--- src/rtl/ibex_regfile_ctx_seq_if.sv ---
// Bundles the command, status, register-file and stream ports of the context sequencer.
// master is the sequencer's view; slave is the view of the surrounding regfile/controller.
interface ibex_regfile_ctx_seq_if #(
  parameter int DataWidth = 32,
  parameter int AddrWidth = 5
);
  logic                 cmd_valid_i;
  logic                 cmd_ready_o;
  logic                 cmd_restore_i;
  logic                 abort_i;
  logic                 busy_o;
  logic                 done_o;
  logic                 err_o;
  logic [AddrWidth-1:0] rf_raddr_o;
  logic [DataWidth-1:0] rf_rdata_i;
  logic [AddrWidth-1:0] rf_waddr_o;
  logic [DataWidth-1:0] rf_wdata_o;
  logic                 rf_we_o;
  logic                 sv_valid_o;
  logic [DataWidth-1:0] sv_data_o;
  logic                 sv_last_o;
  logic                 sv_ready_i;
  logic                 rs_valid_i;
  logic [DataWidth-1:0] rs_data_i;
  logic                 rs_last_i;
  logic                 rs_ready_o;

  modport master (
    input  cmd_valid_i, cmd_restore_i, abort_i, rf_rdata_i, sv_ready_i,
           rs_valid_i, rs_data_i, rs_last_i,
    output cmd_ready_o, busy_o, done_o, err_o, rf_raddr_o, rf_waddr_o,
           rf_wdata_o, rf_we_o, sv_valid_o, sv_data_o, sv_last_o, rs_ready_o
  );

  modport slave (
    output cmd_valid_i, cmd_restore_i, abort_i, rf_rdata_i, sv_ready_i,
           rs_valid_i, rs_data_i, rs_last_i,
    input  cmd_ready_o, busy_o, done_o, err_o, rf_raddr_o, rf_waddr_o,
           rf_wdata_o, rf_we_o, sv_valid_o, sv_data_o, sv_last_o, rs_ready_o
  );
endinterface

--- src/rtl/ibex_regfile_ctx_seq.sv ---
// Context save/restore sequencer: streams GPRs x1..xNR-1 out of the register file,
// or writes a received stream back into it, while the core is halted.
//
// state   | meaning
// IDLE    | waiting for a command, cmd_ready_o high
// SAVE    | reading x[idx] and presenting it on the save stream
// RESTORE | writing each accepted restore word to x[idx]
// DONE    | one-cycle done_o pulse, then back to IDLE
module ibex_regfile_ctx_seq #(
  parameter bit RV32E     = 1'b0,
  parameter int DataWidth = 32,
  parameter int NumRegs   = 32,
  parameter int AddrWidth = $clog2(NumRegs)
) (
  input logic                    clk_i,
  input logic                    rst_ni,
  ibex_regfile_ctx_seq_if.master bus
);

  localparam int NR = RV32E ? 16 : NumRegs;
  localparam logic [AddrWidth-1:0] FirstIdx = AddrWidth'(1);
  localparam logic [AddrWidth-1:0] LastIdx  = AddrWidth'(NR - 1);

  typedef enum logic [1:0] {
    IDLE,
    SAVE,
    RESTORE,
    DONE
  } state_e;

  state_e               state_q, state_d;
  logic [AddrWidth-1:0] idx_q, idx_d;
  logic                 err_q, err_d;

  always_ff @(posedge clk_i or negedge rst_ni) begin
    if (!rst_ni) begin
      state_q <= IDLE;
      idx_q   <= FirstIdx;
      err_q   <= 1'b0;
    end else begin
      state_q <= state_d;
      idx_q   <= idx_d;
      err_q   <= err_d;
    end
  end

  always_comb begin
    state_d         = state_q;
    idx_d           = idx_q;
    err_d           = 1'b0;
    bus.cmd_ready_o = 1'b0;
    bus.busy_o      = 1'b0;
    bus.done_o      = 1'b0;
    bus.err_o       = err_q;
    bus.rf_raddr_o  = '0;
    bus.rf_waddr_o  = '0;
    bus.rf_wdata_o  = '0;
    bus.rf_we_o     = 1'b0;
    bus.sv_valid_o  = 1'b0;
    bus.sv_data_o   = '0;
    bus.sv_last_o   = 1'b0;
    bus.rs_ready_o  = 1'b0;

    unique case (state_q)
      IDLE: begin
        bus.cmd_ready_o = 1'b1;
        if (bus.cmd_valid_i) begin
          state_d = bus.cmd_restore_i ? RESTORE : SAVE;
          idx_d   = FirstIdx;
        end
      end

      SAVE: begin
        bus.busy_o     = 1'b1;
        bus.rf_raddr_o = idx_q;
        bus.sv_data_o  = bus.rf_rdata_i;
        bus.sv_last_o  = (idx_q == LastIdx);
        // Valid is withdrawn during abort so the word is visibly not consumed.
        bus.sv_valid_o = !bus.abort_i;
        if (bus.abort_i) begin
          err_d   = 1'b1;
          state_d = IDLE;
          idx_d   = FirstIdx;
        end else if (bus.sv_ready_i) begin
          if (idx_q == LastIdx) begin
            state_d = DONE;
            idx_d   = FirstIdx;
          end else begin
            idx_d = idx_q + 1'b1;
          end
        end
      end

      RESTORE: begin
        bus.busy_o     = 1'b1;
        bus.rs_ready_o = !bus.abort_i;
        if (bus.abort_i) begin
          err_d   = 1'b1;
          state_d = IDLE;
          idx_d   = FirstIdx;
        end else if (bus.rs_valid_i) begin
          bus.rf_we_o    = 1'b1;
          bus.rf_waddr_o = idx_q;
          bus.rf_wdata_o = bus.rs_data_i;
          if (idx_q == LastIdx) begin
            state_d = bus.rs_last_i ? DONE : IDLE;
            err_d   = !bus.rs_last_i;
            idx_d   = FirstIdx;
          end else if (bus.rs_last_i) begin
            // Sender ended the stream early: the word is kept, the context is not.
            state_d = IDLE;
            err_d   = 1'b1;
            idx_d   = FirstIdx;
          end else begin
            idx_d = idx_q + 1'b1;
          end
        end
      end

      DONE: begin
        bus.done_o = 1'b1;
        state_d    = IDLE;
      end

      default: begin
        state_d = IDLE;
        idx_d   = FirstIdx;
      end
    endcase
  end

endmodule

--- src/flat_wrapper.sv ---
// flat-port wrapper written by rule: the top's interface ports become plain ports
module ibex_regfile_ctx_seq_flat 
#(
  parameter bit RV32E     = 1'b0,
  parameter int DataWidth = 32,
  parameter int NumRegs   = 32,
  parameter int AddrWidth = $clog2(NumRegs)
)
  (clk_i, rst_ni, bus_cmd_valid_i, bus_cmd_restore_i, bus_abort_i, bus_rf_rdata_i, bus_sv_ready_i, bus_rs_valid_i, bus_rs_data_i, bus_rs_last_i, bus_cmd_ready_o, bus_busy_o, bus_done_o, bus_err_o, bus_rf_raddr_o, bus_rf_waddr_o, bus_rf_wdata_o, bus_rf_we_o, bus_sv_valid_o, bus_sv_data_o, bus_sv_last_o, bus_rs_ready_o);
  ibex_regfile_ctx_seq_if #(.DataWidth(DataWidth), .AddrWidth(AddrWidth)) bus_i ();
  input logic clk_i;
  input logic rst_ni;
  input wire logic [$bits(bus_i.cmd_valid_i)-1:0] bus_cmd_valid_i;
  input wire logic [$bits(bus_i.cmd_restore_i)-1:0] bus_cmd_restore_i;
  input wire logic [$bits(bus_i.abort_i)-1:0] bus_abort_i;
  input wire logic [$bits(bus_i.rf_rdata_i)-1:0] bus_rf_rdata_i;
  input wire logic [$bits(bus_i.sv_ready_i)-1:0] bus_sv_ready_i;
  input wire logic [$bits(bus_i.rs_valid_i)-1:0] bus_rs_valid_i;
  input wire logic [$bits(bus_i.rs_data_i)-1:0] bus_rs_data_i;
  input wire logic [$bits(bus_i.rs_last_i)-1:0] bus_rs_last_i;
  output wire logic [$bits(bus_i.cmd_ready_o)-1:0] bus_cmd_ready_o;
  output wire logic [$bits(bus_i.busy_o)-1:0] bus_busy_o;
  output wire logic [$bits(bus_i.done_o)-1:0] bus_done_o;
  output wire logic [$bits(bus_i.err_o)-1:0] bus_err_o;
  output wire logic [$bits(bus_i.rf_raddr_o)-1:0] bus_rf_raddr_o;
  output wire logic [$bits(bus_i.rf_waddr_o)-1:0] bus_rf_waddr_o;
  output wire logic [$bits(bus_i.rf_wdata_o)-1:0] bus_rf_wdata_o;
  output wire logic [$bits(bus_i.rf_we_o)-1:0] bus_rf_we_o;
  output wire logic [$bits(bus_i.sv_valid_o)-1:0] bus_sv_valid_o;
  output wire logic [$bits(bus_i.sv_data_o)-1:0] bus_sv_data_o;
  output wire logic [$bits(bus_i.sv_last_o)-1:0] bus_sv_last_o;
  output wire logic [$bits(bus_i.rs_ready_o)-1:0] bus_rs_ready_o;
  assign bus_i.cmd_valid_i = bus_cmd_valid_i;
  assign bus_i.cmd_restore_i = bus_cmd_restore_i;
  assign bus_i.abort_i = bus_abort_i;
  assign bus_i.rf_rdata_i = bus_rf_rdata_i;
  assign bus_i.sv_ready_i = bus_sv_ready_i;
  assign bus_i.rs_valid_i = bus_rs_valid_i;
  assign bus_i.rs_data_i = bus_rs_data_i;
  assign bus_i.rs_last_i = bus_rs_last_i;
  assign bus_cmd_ready_o = bus_i.cmd_ready_o;
  assign bus_busy_o = bus_i.busy_o;
  assign bus_done_o = bus_i.done_o;
  assign bus_err_o = bus_i.err_o;
  assign bus_rf_raddr_o = bus_i.rf_raddr_o;
  assign bus_rf_waddr_o = bus_i.rf_waddr_o;
  assign bus_rf_wdata_o = bus_i.rf_wdata_o;
  assign bus_rf_we_o = bus_i.rf_we_o;
  assign bus_sv_valid_o = bus_i.sv_valid_o;
  assign bus_sv_data_o = bus_i.sv_data_o;
  assign bus_sv_last_o = bus_i.sv_last_o;
  assign bus_rs_ready_o = bus_i.rs_ready_o;
  ibex_regfile_ctx_seq #(.RV32E(RV32E), .DataWidth(DataWidth), .NumRegs(NumRegs), .AddrWidth(AddrWidth)) u_core (.clk_i(clk_i), .rst_ni(rst_ni), .bus(bus_i));
endmodule
--- config.mk ---
export PLATFORM = ihp-sg13g2
export DESIGN_NAME = ibex_regfile_ctx_seq_flat
export DESIGN_NICKNAME = d
export VERILOG_FILES = /design/src/rtl/ibex_regfile_ctx_seq_if.sv /design/src/rtl/ibex_regfile_ctx_seq.sv /design/src/flat_wrapper.sv
export SDC_FILE = /design/constraint.sdc
export NUM_CORES = 1
export LEC_CHECK = 0
export BUFFER_PORTS_ARGS = -buffer_cell sg13g2_buf_2
export CORE_ASPECT_RATIO = 1.2
export CORE_MARGIN = 30
export CORE_UTILIZATION = 34
export CTS_CLUSTER_SIZE = 8
export DETAILED_ROUTE_END_ITERATION = 10
export PLACE_DENSITY_LB_ADDON = 0.05
export SLEW_MARGIN = 20
export SYNTH_ARGS = -nofsm -noshare
export SYNTH_HDL_FRONTEND = slang
export SYNTH_SLANG_ARGS = --single-unit
--- constraint.sdc ---
create_clock -name clk_i -period 1.4 [get_ports clk_i]
set_input_delay 0.28 -clock clk_i [delete_from_list [all_inputs] [get_ports clk_i]]
set_output_delay 0.28 -clock clk_i [all_outputs]
set_load 0.05 [all_outputs]
# [Word level (Yosys, flattened, before mapping)]
# Index checks and enable logic that the tools add are counted.
[word_totals] register_bits=8 out_inout_bits=82 elab_cells=63
[op_classes] addsub=1 n_eq_ne=9 n_mux=43 n_reduce_logical=7
[op_table] op="$mux W32" n=4
[op_table] op="$mux W5" n=12
[op_table] op="$mux W2" n=10
[op_table] op="$pmux W5 S3" n=1
[op_table] op="$mux W1" n=14
[op_table] op="$pmux W2 S4" n=1
[op_table] op="$ne A3 B3 Y1 const B" n=2
[op_table] op="$add A5 B1 Y5 const B" n=1
[op_table] op="$eq A5 B5 Y1 const B" n=1
[op_table] op="$reduce_and A5 Y1" n=1
[op_table] op="$eq A2 B2 Y1 const B" n=2
[op_table] op="$ne A4 B3 Y1 const B" n=1
[op_table] op="$reduce_and A4 Y1" n=1
[op_table] op="$ne A3 B2 Y1 const B" n=1
[op_table] op="$reduce_bool A3 Y1" n=1
[op_table] op="$eq A2 B1 Y1 const B" n=1
[op_table] op="$logic_not A1 Y1" n=2
[op_table] op="$logic_not A2 Y1" n=1
[op_table] op="$ne A2 B2 Y1 const B" n=1
[op_table] op="$pmux W1 S2" n=1
[op_table] op="$reduce_or A2 Y1" n=1

# [Logic depth before layout (Yosys ltp)]
# Gate-level depths: netlist of run 1.
[logic_depth] word_depth=6 mapped_depth=7

# [Least setup slack after synthesis of run 1]
# Ideal clock, no wire load.
[synth_path] kind="reg-to-output" start="reg u_core.state_q[1]" end="out bus_rf_waddr_o[0]" arrival_ns=1.298 path_slack_ns=-0.178 stages_incl_launch_ff=6 n_path_buf=1 cell_sequence="dfrbpq_1 nor2b_2 nor2b_2 and2_2 buf_8 nor2b_1"
[synth_via] elab_chain_len=2
[synth_lines] element="start: declaration" line_no="ibex_regfile_ctx_seq.sv:31" source="state_e state_q, state_d;"
[synth_lines] element="start signal: assignment" line_no="ibex_regfile_ctx_seq.sv:41" source="state_q <= state_d;"
[synth_lines] element="$eq A2 B2 Y1" line_no="ibex_regfile_ctx_seq.sv:64" source="unique case (state_q)"
[synth_lines] element="$mux W5" line_no="ibex_regfile_ctx_seq.sv:64"
[synth_lines] element="end: declaration" line_no="flat_wrapper.sv:26" source="output wire logic [$bits(bus_i.rf_waddr_o)-1:0] bus_rf_waddr_o;"
# No other way between the ends.

# [Worst setup path after layout of run 1]
[layout_path] start="reg u_core.state_q[1]" end="out bus_rf_wdata_o[18]"
[layout_via] elab_chain_len=2
[layout_lines] element="$eq A2 B2 Y1" line_no="ibex_regfile_ctx_seq.sv:64"
[layout_lines] element="$mux W32" line_no="ibex_regfile_ctx_seq.sv:64"
[layout_lines] element="end: declaration" line_no="flat_wrapper.sv:27" source="output wire logic [$bits(bus_i.rf_wdata_o)-1:0] bus_rf_wdata_o;"
# No other way between the ends.

==> summary.md, run 1 <==
| Metric | Value |
|---|---|
| Status | finished, violations left |
| Failing checks | negative setup slack |
| Final Net Count | roughly 390 |
| Crit path kind | flop to output pin |
| Crit path launch type | flop |
| Register bit count reported by yosys | 8 |
| Hold WS | 0.288 ns |
| YS warnings | 1 |
| Row cnt | 20 |
| Die Ht | 139 um |
| Power Density | 662 nW/um^2 |
| Synthesized instance count | 150 |
| Skew-Pair Late Insertion Delay | around 0.16 ns |
| Max-slew headroom | between 90 and 100% |
| CTS Buffer Depth | 2 |
| Critical Path RT | 1.12 ns |
| Sequential-to-total area share from yosys stat | 22.2% |
| Max VDD drop | around 8.8 mV |
| Hold Violations, Final | 0 |
| CP max FO | 8 |
| Detail Placement HPWL | 8820 um |
| Grt total ovfl | 0 |
| Max-fanout violation count | 0 |
| Post-DR wirelength/cell | between 30 and 40 um |
| Post-route setup slack | -0.0103 ns |
| Leakage power | 123 nW |
| Max-slew violations | 0 |
| Die W | 126 um |
| Non-filler cells, final | 316 |
| CTS Buf Count | 3 |
| Max Freq | 709 MHz |
| Min cycle time layout | roughly 1.4 ns |
| Final Util | between 70% and 80% |
| Final Cell Area | 3610 sq um |
| Max-Cap Viols | 0 |
| All-layer global routing usage | about 7.5% |
| CTS root buffer | buf_4 |
| Worst Tran Pin Value | 0.190 ns |
| Core footprint | 4940 sq um |
| First-pass GRT wire length | 13500 um |
| Hold-fix buffer count after cts | 0 |
| Final number of setup-violating endpoints | 2 |
| Pre-CTS WS | -0.00891 ns |
| Logic gate share of total power | 75.1% |
| Initial Util | 35.7% |
| Clk pin slew, worst setup/hold paths | 0.03 ns |
| # diodes | 0 |
| Sw Share | a little over half |
| Crit. Startpoint | u_core.state_q[1] |
| DRT iter0 DRCs | 43 |
| Net Sw Power | 1.26 mW |
| Seq pwr share | 19.1% |
| Tcrit/Tclk final | 101% |
| Pwr Total | between 2 and 2.5 mW |
| Synthesized cell area | 1760 sq um |
| RSZ-0062 raised after global routing | true |
| Input/output buffers | 153 |
| Pin count of the biggest net entering global routing | 9 |
| Internal power | between 1 and 1.5 mW |
| Data arrival time of the worst path | 1.13 ns |
| Skew final | 0.00242 ns |
| Post-Syn Nets | 222 |
| H-tree levels | 1 |
| Vias in the first global route | approximately 1500 |
| Origin of the worst min-delay path | bus_cmd_restore_i |
| Clk sinks | 8 |
| TritonCTS clock tree | done |
| Clock network fraction of total power | around 5.9% |
| Cells after DPL | 311 |
| Io pins | 154 |
| ANT nets after route | 0 |
| Netlist cell types | 24 |
| Tap cell count | 0 |
| Share of cells above drive strength 1 | 63.6% |
| Vias per cell | 5.04 |
| Die area | approximately 17000 sq um |
| Area growth, synth to finish | 105% |
| Syn Area/Cell | 11.8 sq um |
| DRC Markers | 0 |
| Fin Setup TNS | -0.0142 ns |
| Initial antenna violation count | 0 |
| Final wirelength | 10500 um |
| Drt pass-1 iters | 4 |
| Routed via count | 1594 |
| Post-DP Area | ~3200 sq um |
| Hold Crit Class | input pin to flop |
| FF-to-FF Start | u_core.idx_q[1] |
| CP Capture Type | output pin |
| Routability Congestion | 0.631 |
-- placed cells by master (no fill, tap or decap), drive strengths merged --
master  count
a22oi       2
a221oi      2
buf       177
and4        1
o21ai       8
a21oi       3
nand2       4
dfrbpq      8
nand2b      4
or2         6
and2       75
xnor2       1
inv         3
nor2        7
nor3        2
or3         1
nor2b       6
a21o        4
nor4        2
-- path summary, 6_finish.rpt --
kind | to | cells past startpoint | slack [ns]
worst min register to register | u_core.idx_q[2] | 2 | 0.34
worst max-delay path | bus_rf_wdata_o[18] | 6 | -0.01
worst min-delay path | u_core.state_q[1] | 3 | 0.29
min in group asynchronous | u_core.idx_q[4] | 1 | 0.37
worst max register to register | u_core.state_q[0] | 5 | 0.21
max in group asynchronous | u_core.state_q[0] | 1 | 1.00
-- power by group through the flow --
stage	clock network, mW	registers (mW)	logic (mW)
after floorplan	0	0.476	1.16
after global placement	0	0.455	1.69
after detailed placement	0	0.456	1.70
after CTS	0.144	0.453	1.75
after global routing	0.149	0.463	1.88
final	0.140	0.456	1.79
-- registers in the layout (all words and copies together) (netlist names) --
| register | count |
|---|---|
| u_core.bus.err_o | 1 |
| u_core.idx_q | 5 |
| u_core.state_q | 2 |
-- area by class of cell --
class | count | area, sq um
Clock buffer | 4 | 50.8
Sequential cell | 8 | 396
Inverter | 3 | 16.3
Fill cell | 247 | 1330
Multi-Input combinational cell | 128 | 1270
Timing Repair Buffer | 173 | 1880
-- synthesized netlist by cell type, drive strengths merged --
cell type   n  share of area (%)
and2       75                 39
buf        11                8.4
dfrbpq      8                 22
o21ai       8                4.1
nor2        7                2.9
nor2b       6                3.7
or2         6                3.1
a21o        4                2.9
nand2       4                1.6
nand2b      4                2.1
a21oi       3                1.9
inv         3               0.93
a221oi      2                1.6
a22oi       2                1.2
nor3        2                1.0
nor4        2                1.2
and4        1               0.82
or3         1               0.72
xnor2       1               0.82
-- kinds of logic (layout without fill, tap and decap cells) --
kind of cell / Yosys count / after routing / share of synthesized area [%]
DFF: 8 / 8 / 22.2
AOI/OAI and AO/OA: 19 / 19 / 11.7
and+or+nand+nor: 108 / 108 / 55.9
buffers and inverters: 14 / 180 / 9.36
xor gates and xnor gates: 1 / 1 / 0.823
-- routing by layer --
layer   vias to the layer above  part of all wire [%]  wire, um  global-route usage (%)
Metal1                      814                     -         -                       -
Metal2                      754                    48      5070                    16.8
Metal3                       26                    51      5340                    13.6
Metal4                        0                  0.74        78                       0
Metal5                        -                     0         0                       0
-- worst max-delay path, cell delays in order, from the launching register on --
cell and delay (ns):
dfrbpq_2 0.18, nor2b_2 0.10, nor2b_2 0.13, and2_2 0.17, buf_2 0.13, and2_2 0.12, buf_4 0.13
-- repair_timing --
item	in CTS	in global routing
setup buffers	1	0
resized for setup	34	21
setup endpoints to repair	31	47
pin swaps	1	1
No activity file was read; power rests on OpenSTA's default activity.
==> run 2: changes to the inputs <==
CORE_UTILIZATION = 36   (was 34)
clock period = 1.7 ns   (was 1.4 ns; I/O delays follow)
==> run 2 against run 1 <==
  * Power down 23%
  * Highest routed layer unchanged
  * Critical path type unchanged
  * Clock skew down 0.0013 ns
  * The flow now finishes without violations
  * Critical path depth up 1
  * Hold slack better by 0.057 ns
  * Sequential power down 17%
==> summary.md, run 2 (synthesized netlist as in run 1, its figures left out) <==
| Metric | Value |
|---|---|
| Initial Util | 36.8% (was 35.7%) |
| Internal power | 0.839 mW (was 1.14 mW) |
| Sw Share | 54.5% (was 52.5%) |
| Final wirelength | 9420 um (was 10500 um) |
| Max-fanout violation count | 0 (unchanged) |
| Max-Cap Viols | 0 (unchanged) |
| Row cnt | 20 (unchanged) |
| Max-slew violations | 0 (unchanged) |
| Initial antenna violation count | 0 (unchanged) |
| Max VDD drop | 5.71 mV (was 8.82 mV) |
| Detail Placement HPWL | 8720 um (was 8820 um) |
| Share of cells above drive strength 1 | 52.4% (was 63.6%) |
| Max-slew headroom | 92.2% (was 92.4%) |
| Metal4 routed WL | 39 um (was 78 um) |
| Most common cell after layout, fill and taps aside | buf_2 (unchanged) |
| Routed length on Metal2 | 4450 um (was 5070 um) |
| Core footprint | 4790 sq um (was 4940 sq um) |
| Crit. Startpoint | u_core.state_q[1] (unchanged) |
| Die Ht | 137 um (was 139 um) |
| Post-DR wirelength/cell | 30.1 um (was 33.2 um) |
| Fin Setup TNS | 0 ns (was -0.0142 ns) |
| R2R Setup Slk | 0.36 ns (was 0.21 ns) |
| Clock network fraction of total power | 6.1% (was 5.9%) |
| First-pass GRT wire length | 12400 um (was 13500 um) |
| Logic gate share of total power | 73.4% (was 75.1%) |
| Max reg flops | 5 (unchanged) |
| Die W | 124 um (was 126 um) |
| Min cycle time layout | ~1.6 ns |
| DRC Markers | 0 (unchanged) |
| Buffers and inverters on the worst path | 3 (was 2) |
| ANT nets after route | 0 (unchanged) |
| DRT iter0 DRCs | 56 (was 43) |
| Hold path cells | 2 (was 3) |
| Die area | 16900 sq um (was 17500 sq um) |
| Register-to-Register Path Depth | 7 (was 5) |
| Data arrival time of the worst path | 1.28 ns (was 1.13 ns) |
| Metal3 WL post-DR | 4940 um (was 5340 um) |
| Area growth, synth to finish | 80.5% (was 105%) |
| Postcts setup bufs | 0 (was 1) |
| Delay-heaviest family, CP | simple AND/OR/NAND/NOR gates (unchanged) |
| Io pins | 154 (unchanged) |
| Input/output buffers | 153 (unchanged) |
| Origin of the worst min-delay path | u_core.idx_q[2] (was bus_cmd_restore_i) |
| Routed via count | 1500 (was 1594) |
| Non-filler cells, final | 313 (was 316) |
| FF-to-FF End | u_core.state_q[1] (was u_core.state_q[0]) |
| Power Density | 579 nW/um^2 (was 662 nW/um^2) |
| Hold-fix buffer count after cts | 0 (unchanged) |
| RSZ-0062 raised after global routing | false (was true) |
| Hold Crit Class | flop to flop (was input pin to flop) |
| CP Capture Type | output pin (unchanged) |
| Cells after DPL | 310 (was 311) |
| Hold Crit Endpoint | u_core.idx_q[2] (was u_core.state_q[1]) |
| Vias in the first global route | 1418 (was 1507) |
| Worst path slowest cell | dfrbpq_1 (was dfrbpq_2) |
| Max Freq | 619 MHz |
| Clk sinks | 8 (unchanged) |
| Pin count of the biggest net entering global routing | 9 (unchanged) |
| TritonCTS clock tree | done (unchanged) |
| Final Net Count | 387 (was 389) |
| Final number of setup-violating endpoints | 0 (was 2) |
| All-layer global routing usage | 7.25% (was 7.52%) |
| FF-to-FF Start | u_core.state_q[0] (was u_core.idx_q[1]) |
| Net Sw Power | 1.00 mW (was 1.26 mW) |
| Critical Path Max Stage Delay | 0.24 ns (was 0.18 ns) |
| Grt total ovfl | 0 (unchanged) |
| Clk pin slew, worst setup/hold paths | 0.04 ns (was 0.03 ns) |
| Final Util | 66.4% (was 73.1%) |
| Final Cell Area | 3180 sq um (was 3610 sq um) |
| Seq pwr share | 20.5% (was 19.1%) |
| Hold Violations, Final | 0 (unchanged) |
| # diodes | 0 (unchanged) |
| Routability Congestion | 0.642 (was 0.631) |
| Worst Tran Pin Value | 0.196 ns (was 0.190 ns) |
| H-tree levels | 1 (unchanged) |
| CP max FO | 8 (unchanged) |
| Largest Register | u_core.idx_q (unchanged) |
| Tcrit/Tclk final | 95.1% |
| Crit path launch type | flop (unchanged) |
| CTS Buf Count | 3 (unchanged) |
| Post-DP Area | 3130 sq um (was 3220 sq um) |
| CTS root buffer | buf_4 (unchanged) |
| CTS Buffer Depth | 2 (unchanged) |
| Status | complete, no violations (was finished, violations left) |
| Skew final | 0.00113 ns (was 0.00242 ns) |
| Leakage power | 121 nW (was 123 nW) |
| Critical Path RT | 1.36 ns (was 1.12 ns) |
| Skew-Pair Late Insertion Delay | 0.17 ns (was 0.16 ns) |
| Tap cell count | 0 (unchanged) |
| Most frequent cells in the layout | buf_2 (156), and2_1 (74), buf_1 (15) (was buf_2 (121), and2_1 (45), buf_4 (31)) |
| Crit path kind | flop to output pin (unchanged) |
| Critical path cell sequence | nor2b_2 > nor2b_2 > and2_2 > buf_2 > buf_1 > and2_1 > buf_2 (was nor2b_2 > nor2b_2 > and2_2 > buf_2 > and2_2 > buf_4) |
| Vias per cell | 4.79 (was 5.04) |
| Drt pass-1 iters | 4 (unchanged) |
## run 2: changes by cell type in the layout (fill, tap and decap cells not counted), sizes merged
cell / delta
buf: -3
## run 2: what timing repair did
item,CTS,global route
endpoints found under the hold margin,0,0
gates resized for setup,0,3
setup endpoints to repair,0,21
## run 2: area by class of cell
class	instances	area, sq um
Clock buffer	3	43.5
Timing Repair Buffer	171	1520
Multi-Input combinational cell	128	1210
Sequential cell	8	392
Fill cell	287	1610
Inverter	3	16.3
## run 2: metal layers
metal / GRT usage [%] / vias up / share of wire [%]
Metal4: 0 / 0 / 0.41
Metal2: 16.2 / 686 / 47
Metal3: 13.2 / 8 / 52
Metal5: 0 / - / 0
Metal1: - / 806 / -
## run 2: how the worst max path moves through the flow
stage / end / cells past startpoint / slack (ns)
floorplan: bus_rf_waddr_o[0] / 5 / 0.06
global placement: bus_rf_wdata_o[20] / 7 / 0.25
detailed placement: bus_rf_wdata_o[21] / 7 / 0.21
CTS: bus_rf_wdata_o[21] / 7 / 0.02
global route: bus_rf_wdata_o[8] / 7 / 0.03
finish: bus_rf_wdata_o[8] / 7 / 0.08
## run 2: metrics by stage
step / hold WS [ns] / total power, mW / setup WS [ns]
after floorplan: 0.303 / 1.33 / 0.0617
after global placement: 0.329 / 1.73 / 0.248
after detailed placement: 0.335 / 1.74 / 0.209
after CTS: 0.341 / 1.85 / 0.0206
after global routing: 0.366 / 1.94 / 0.0263
final: 0.345 / 1.84 / 0.0840
## run 2: power groups by stage
stage                     combinational, mW  sequential [mW]  clock (mW)
final                                  1.35            0.378       0.112
after floorplan                       0.939            0.389           0
after global placement                 1.35            0.380           0
after CTS                              1.36            0.380       0.114
after detailed placement               1.35            0.382           0
after global routing                   1.43            0.384       0.121
## run 2: worst register-to-register path, stage delays in order, from the launching register on
cell,delay (ns)
dfrbpq_1,0.24
nor2b_1,0.19
buf_1,0.13
buf_1,0.15
a21oi_2,0.08
or2_1,0.16
o21ai_1,0.16
a22oi_1,0.10
==> run 3: changes to the inputs <==
CORE_UTILIZATION = 31   (was 36)
clock period = 1.4 ns   (was 1.7 ns; I/O delays follow)
==> run 3 against run 2 <==
  * Sequential power up 20%
  * Hold slack worse by 0.044 ns
  * Via count up 3.5%
  * Critical path depth unchanged
  * Final cell count up 0.32%
  * Combinational power up 30%
  * Core utilization up 0.16 points
  * First-iteration DRC count up 13%
  * Flip-flop and latch count unchanged
  * Critical path type unchanged
==> summary.md, run 3 (synthesized netlist as in run 1, its figures left out) <==
| Metric | Value |
|---|---|
| Status | complete, no violations (unchanged) |
| Final wirelength | 9950 um (was 9420 um) |
| H-tree levels | 1 (unchanged) |
| Vias per cell | 4.94 (was 4.79) |
| Pre-CTS WS | 0.0539 ns (was 0.209 ns) |
| CTS root buffer | buf_4 (unchanged) |
| Critical path cell sequence | nor2b_2 > nor2b_2 > and2_2 > buf_8 > buf_16 > and2_2 > buf_8 (was nor2b_2 > nor2b_2 > and2_2 > buf_2 > buf_1 > and2_1 > buf_2) |
| Die W | 129 um (was 124 um) |
| Origin of the worst min-delay path | bus_cmd_restore_i (was u_core.idx_q[2]) |
| Clk sinks | 8 (unchanged) |
| DRT iter0 DRCs | 63 (was 56) |
| Max-Cap Viols | 0 (unchanged) |
| CP max FO | 8 (unchanged) |
| Register-to-Register Path Depth | 5 (was 7) |
| Share of cells above drive strength 1 | 64.3% (was 52.4%) |
| Crit path launch type | flop (unchanged) |
| Pin count of the biggest net entering global routing | 9 (unchanged) |
| Initial Util | 32.6% (was 36.8%) |
| Leakage power | 150 nW (was 121 nW) |
| Grt total ovfl | 0 (unchanged) |
| Max-slew headroom | 92.2% (about the same) |
| Io pins | 154 (unchanged) |
| Crit path kind | flop to output pin (unchanged) |
| Routability Congestion | 0.611 (was 0.642) |
| CP Capture Type | output pin (unchanged) |
| Fin Setup TNS | 0 ns (unchanged) |
| Hold Violations, Final | 0 (unchanged) |
| Routed via count | 1552 (was 1500) |
| Final Net Count | 387 (unchanged) |
| CTS Buf Count | 3 (unchanged) |
| Row cnt | 21 (was 20) |
| Detail Placement HPWL | 8700 um (was 8720 um) |
| Skew final | 0.00312 ns (was 0.00113 ns) |
| Power Density | 654 nW/um^2 (was 579 nW/um^2) |
| Critical Path RT | 1.12 ns (was 1.36 ns) |
| # diodes | 0 (unchanged) |
| Clk pin slew, worst setup/hold paths | 0.03 ns (was 0.04 ns) |
| Max reg flops | 5 (unchanged) |
| Max VDD drop | 6.58 mV (was 5.71 mV) |
| Tap cell count | 0 (unchanged) |
| RSZ-0062 raised after global routing | true (was false) |
| Most common cell after layout, fill and taps aside | buf_2 (unchanged) |
| Most frequent cells in the layout | buf_2 (124), and2_1 (45), and2_2 (30) (was buf_2 (156), and2_1 (74), buf_1 (15)) |
| Tcrit/Tclk final | 97.6% |
| Largest Register | u_core.idx_q (unchanged) |
| Data arrival time of the worst path | 1.09 ns (was 1.28 ns) |
| Drt pass-1 iters | 4 (unchanged) |
| Core footprint | 5410 sq um (was 4790 sq um) |
| Buffers and inverters on the worst path | 3 (unchanged) |
| Hold path cells | 3 (was 2) |
| ANT nets after route | 0 (unchanged) |
| TritonCTS clock tree | done (unchanged) |
| Hold Crit Endpoint | u_core.state_q[1] (was u_core.idx_q[2]) |
| Worst Tran Pin Value | 0.195 ns (was 0.196 ns) |
| Initial antenna violation count | 0 (unchanged) |
| Pwr Total | 2.36 mW (was 1.84 mW) |
| All-layer global routing usage | 6.68% (was 7.25%) |
| Delay-heaviest family, CP | simple AND/OR/NAND/NOR gates (unchanged) |
| R2R Setup Slk | 0.22 ns (was 0.36 ns) |
| Max-slew violations | 0 (unchanged) |
| Vias in the first global route | 1410 (was 1418) |
| Final number of setup-violating endpoints | 0 (unchanged) |
| Die Ht | 143 um (was 137 um) |
| Area growth, synth to finish | 104% (was 80.5%) |
| Max Freq | 732 MHz |
| Hold-fix buffer count after cts | 0 (unchanged) |
| FF-to-FF Start | u_core.idx_q[1] (was u_core.state_q[0]) |
| DRC Markers | 0 (unchanged) |
| Worst path slowest cell | dfrbpq_2 (was dfrbpq_1) |
| Critical Path Max Stage Delay | 0.19 ns (was 0.24 ns) |
| Max-fanout violation count | 0 (unchanged) |
| Input/output buffers | 153 (unchanged) |
| First-pass GRT wire length | 12400 um (about the same) |
| Post-DR wirelength/cell | 31.7 um (was 30.1 um) |
| Post-route setup slack | 0.0334 ns (was 0.0840 ns) |
| CTS Buffer Depth | 2 (unchanged) |
| Hold Crit Class | input pin to flop (was flop to flop) |
| Min cycle time layout | between 1 and 1.5 ns |
| FF-to-FF End | u_core.state_q[1] (unchanged) |
| Skew-Pair Late Insertion Delay | 0.16 ns (was 0.17 ns) |
| Die area | 18400 sq um (was 16900 sq um) |
-- run 3: cell types whose count changed in the layout (fill, tap and decap cells not counted), sizes merged --
cell / previous run / this run
buf: 174 / 175
-- run 3: layout make-up --
cell class,count,area (sq um)
clock buffer,4,50.8
fill,300,1810
inverter,3,16.3
multi-input combinational,128,1270
sequential,8,396
timing repair buffer,171,1870
-- run 3: where the power goes --
group | switching [mW] | internal [mW] | total (mW)
logic | 1.14 | 0.622 | 1.76
registers | 0.0421 | 0.413 | 0.455
clock network | 0.0526 | 0.0863 | 0.139
total | 1.23 | 1.12 | 2.36
-- run 3: layer usage --
| metal | part of all wire, % | wire length (um) | vias to the layer above | GRT usage, % |
|---|---|---|---|---|
| Metal1 | - | - | 814 | - |
| Metal2 | 60 | 5920 | 716 | 18.8 |
| Metal3 | 39 | 3880 | 22 | 9.03 |
| Metal4 | 1.4 | 144 | 0 | 0 |
| Metal5 | 0 | 0 | - | 0 |
-- run 3: timing repair --
| item | CTS | global route |
|---|---|---|
| pin swaps | 1 | 1 |
| resized for setup | 28 | 23 |
| setup endpoints to repair | 56 | 31 |
| setup buffers | 3 | 0 |
-- run 3: through the flow --
step	hold WS, ns	instance area (sq um)	instances	util (%)
final	0.301	3600	314	66.6
after global routing	0.317	3600	314	66.6
after CTS	0.297	3420	314	63.1
after detailed placement	0.328	3210	307	59.3
after global placement	0.329	3210	307	59.3
after floorplan	0.303	1840	150	-
-- run 3: how the worst max path moves through the flow --
stage                         endpoint  slack, ns               from  cells past startpoint
CTS                  bus_rf_wdata_o[4]       0.01  u_core.state_q[1]                      7
finish               bus_rf_wdata_o[8]       0.03  u_core.state_q[1]                      7
detailed placement  bus_rf_wdata_o[19]       0.05  u_core.state_q[1]                      6
global route         bus_rf_wdata_o[8]      -0.03  u_core.state_q[1]                      7
global placement    bus_rf_wdata_o[26]       0.08  u_core.state_q[1]                      6
floorplan           bus_rf_wdata_o[10]      -0.04  u_core.state_q[1]                      6
-- run 3: tightest hold or removal path: stages --
cell,delay (ns)
buf_2,0.06
nand2_1,0.03
a22oi_1,0.05
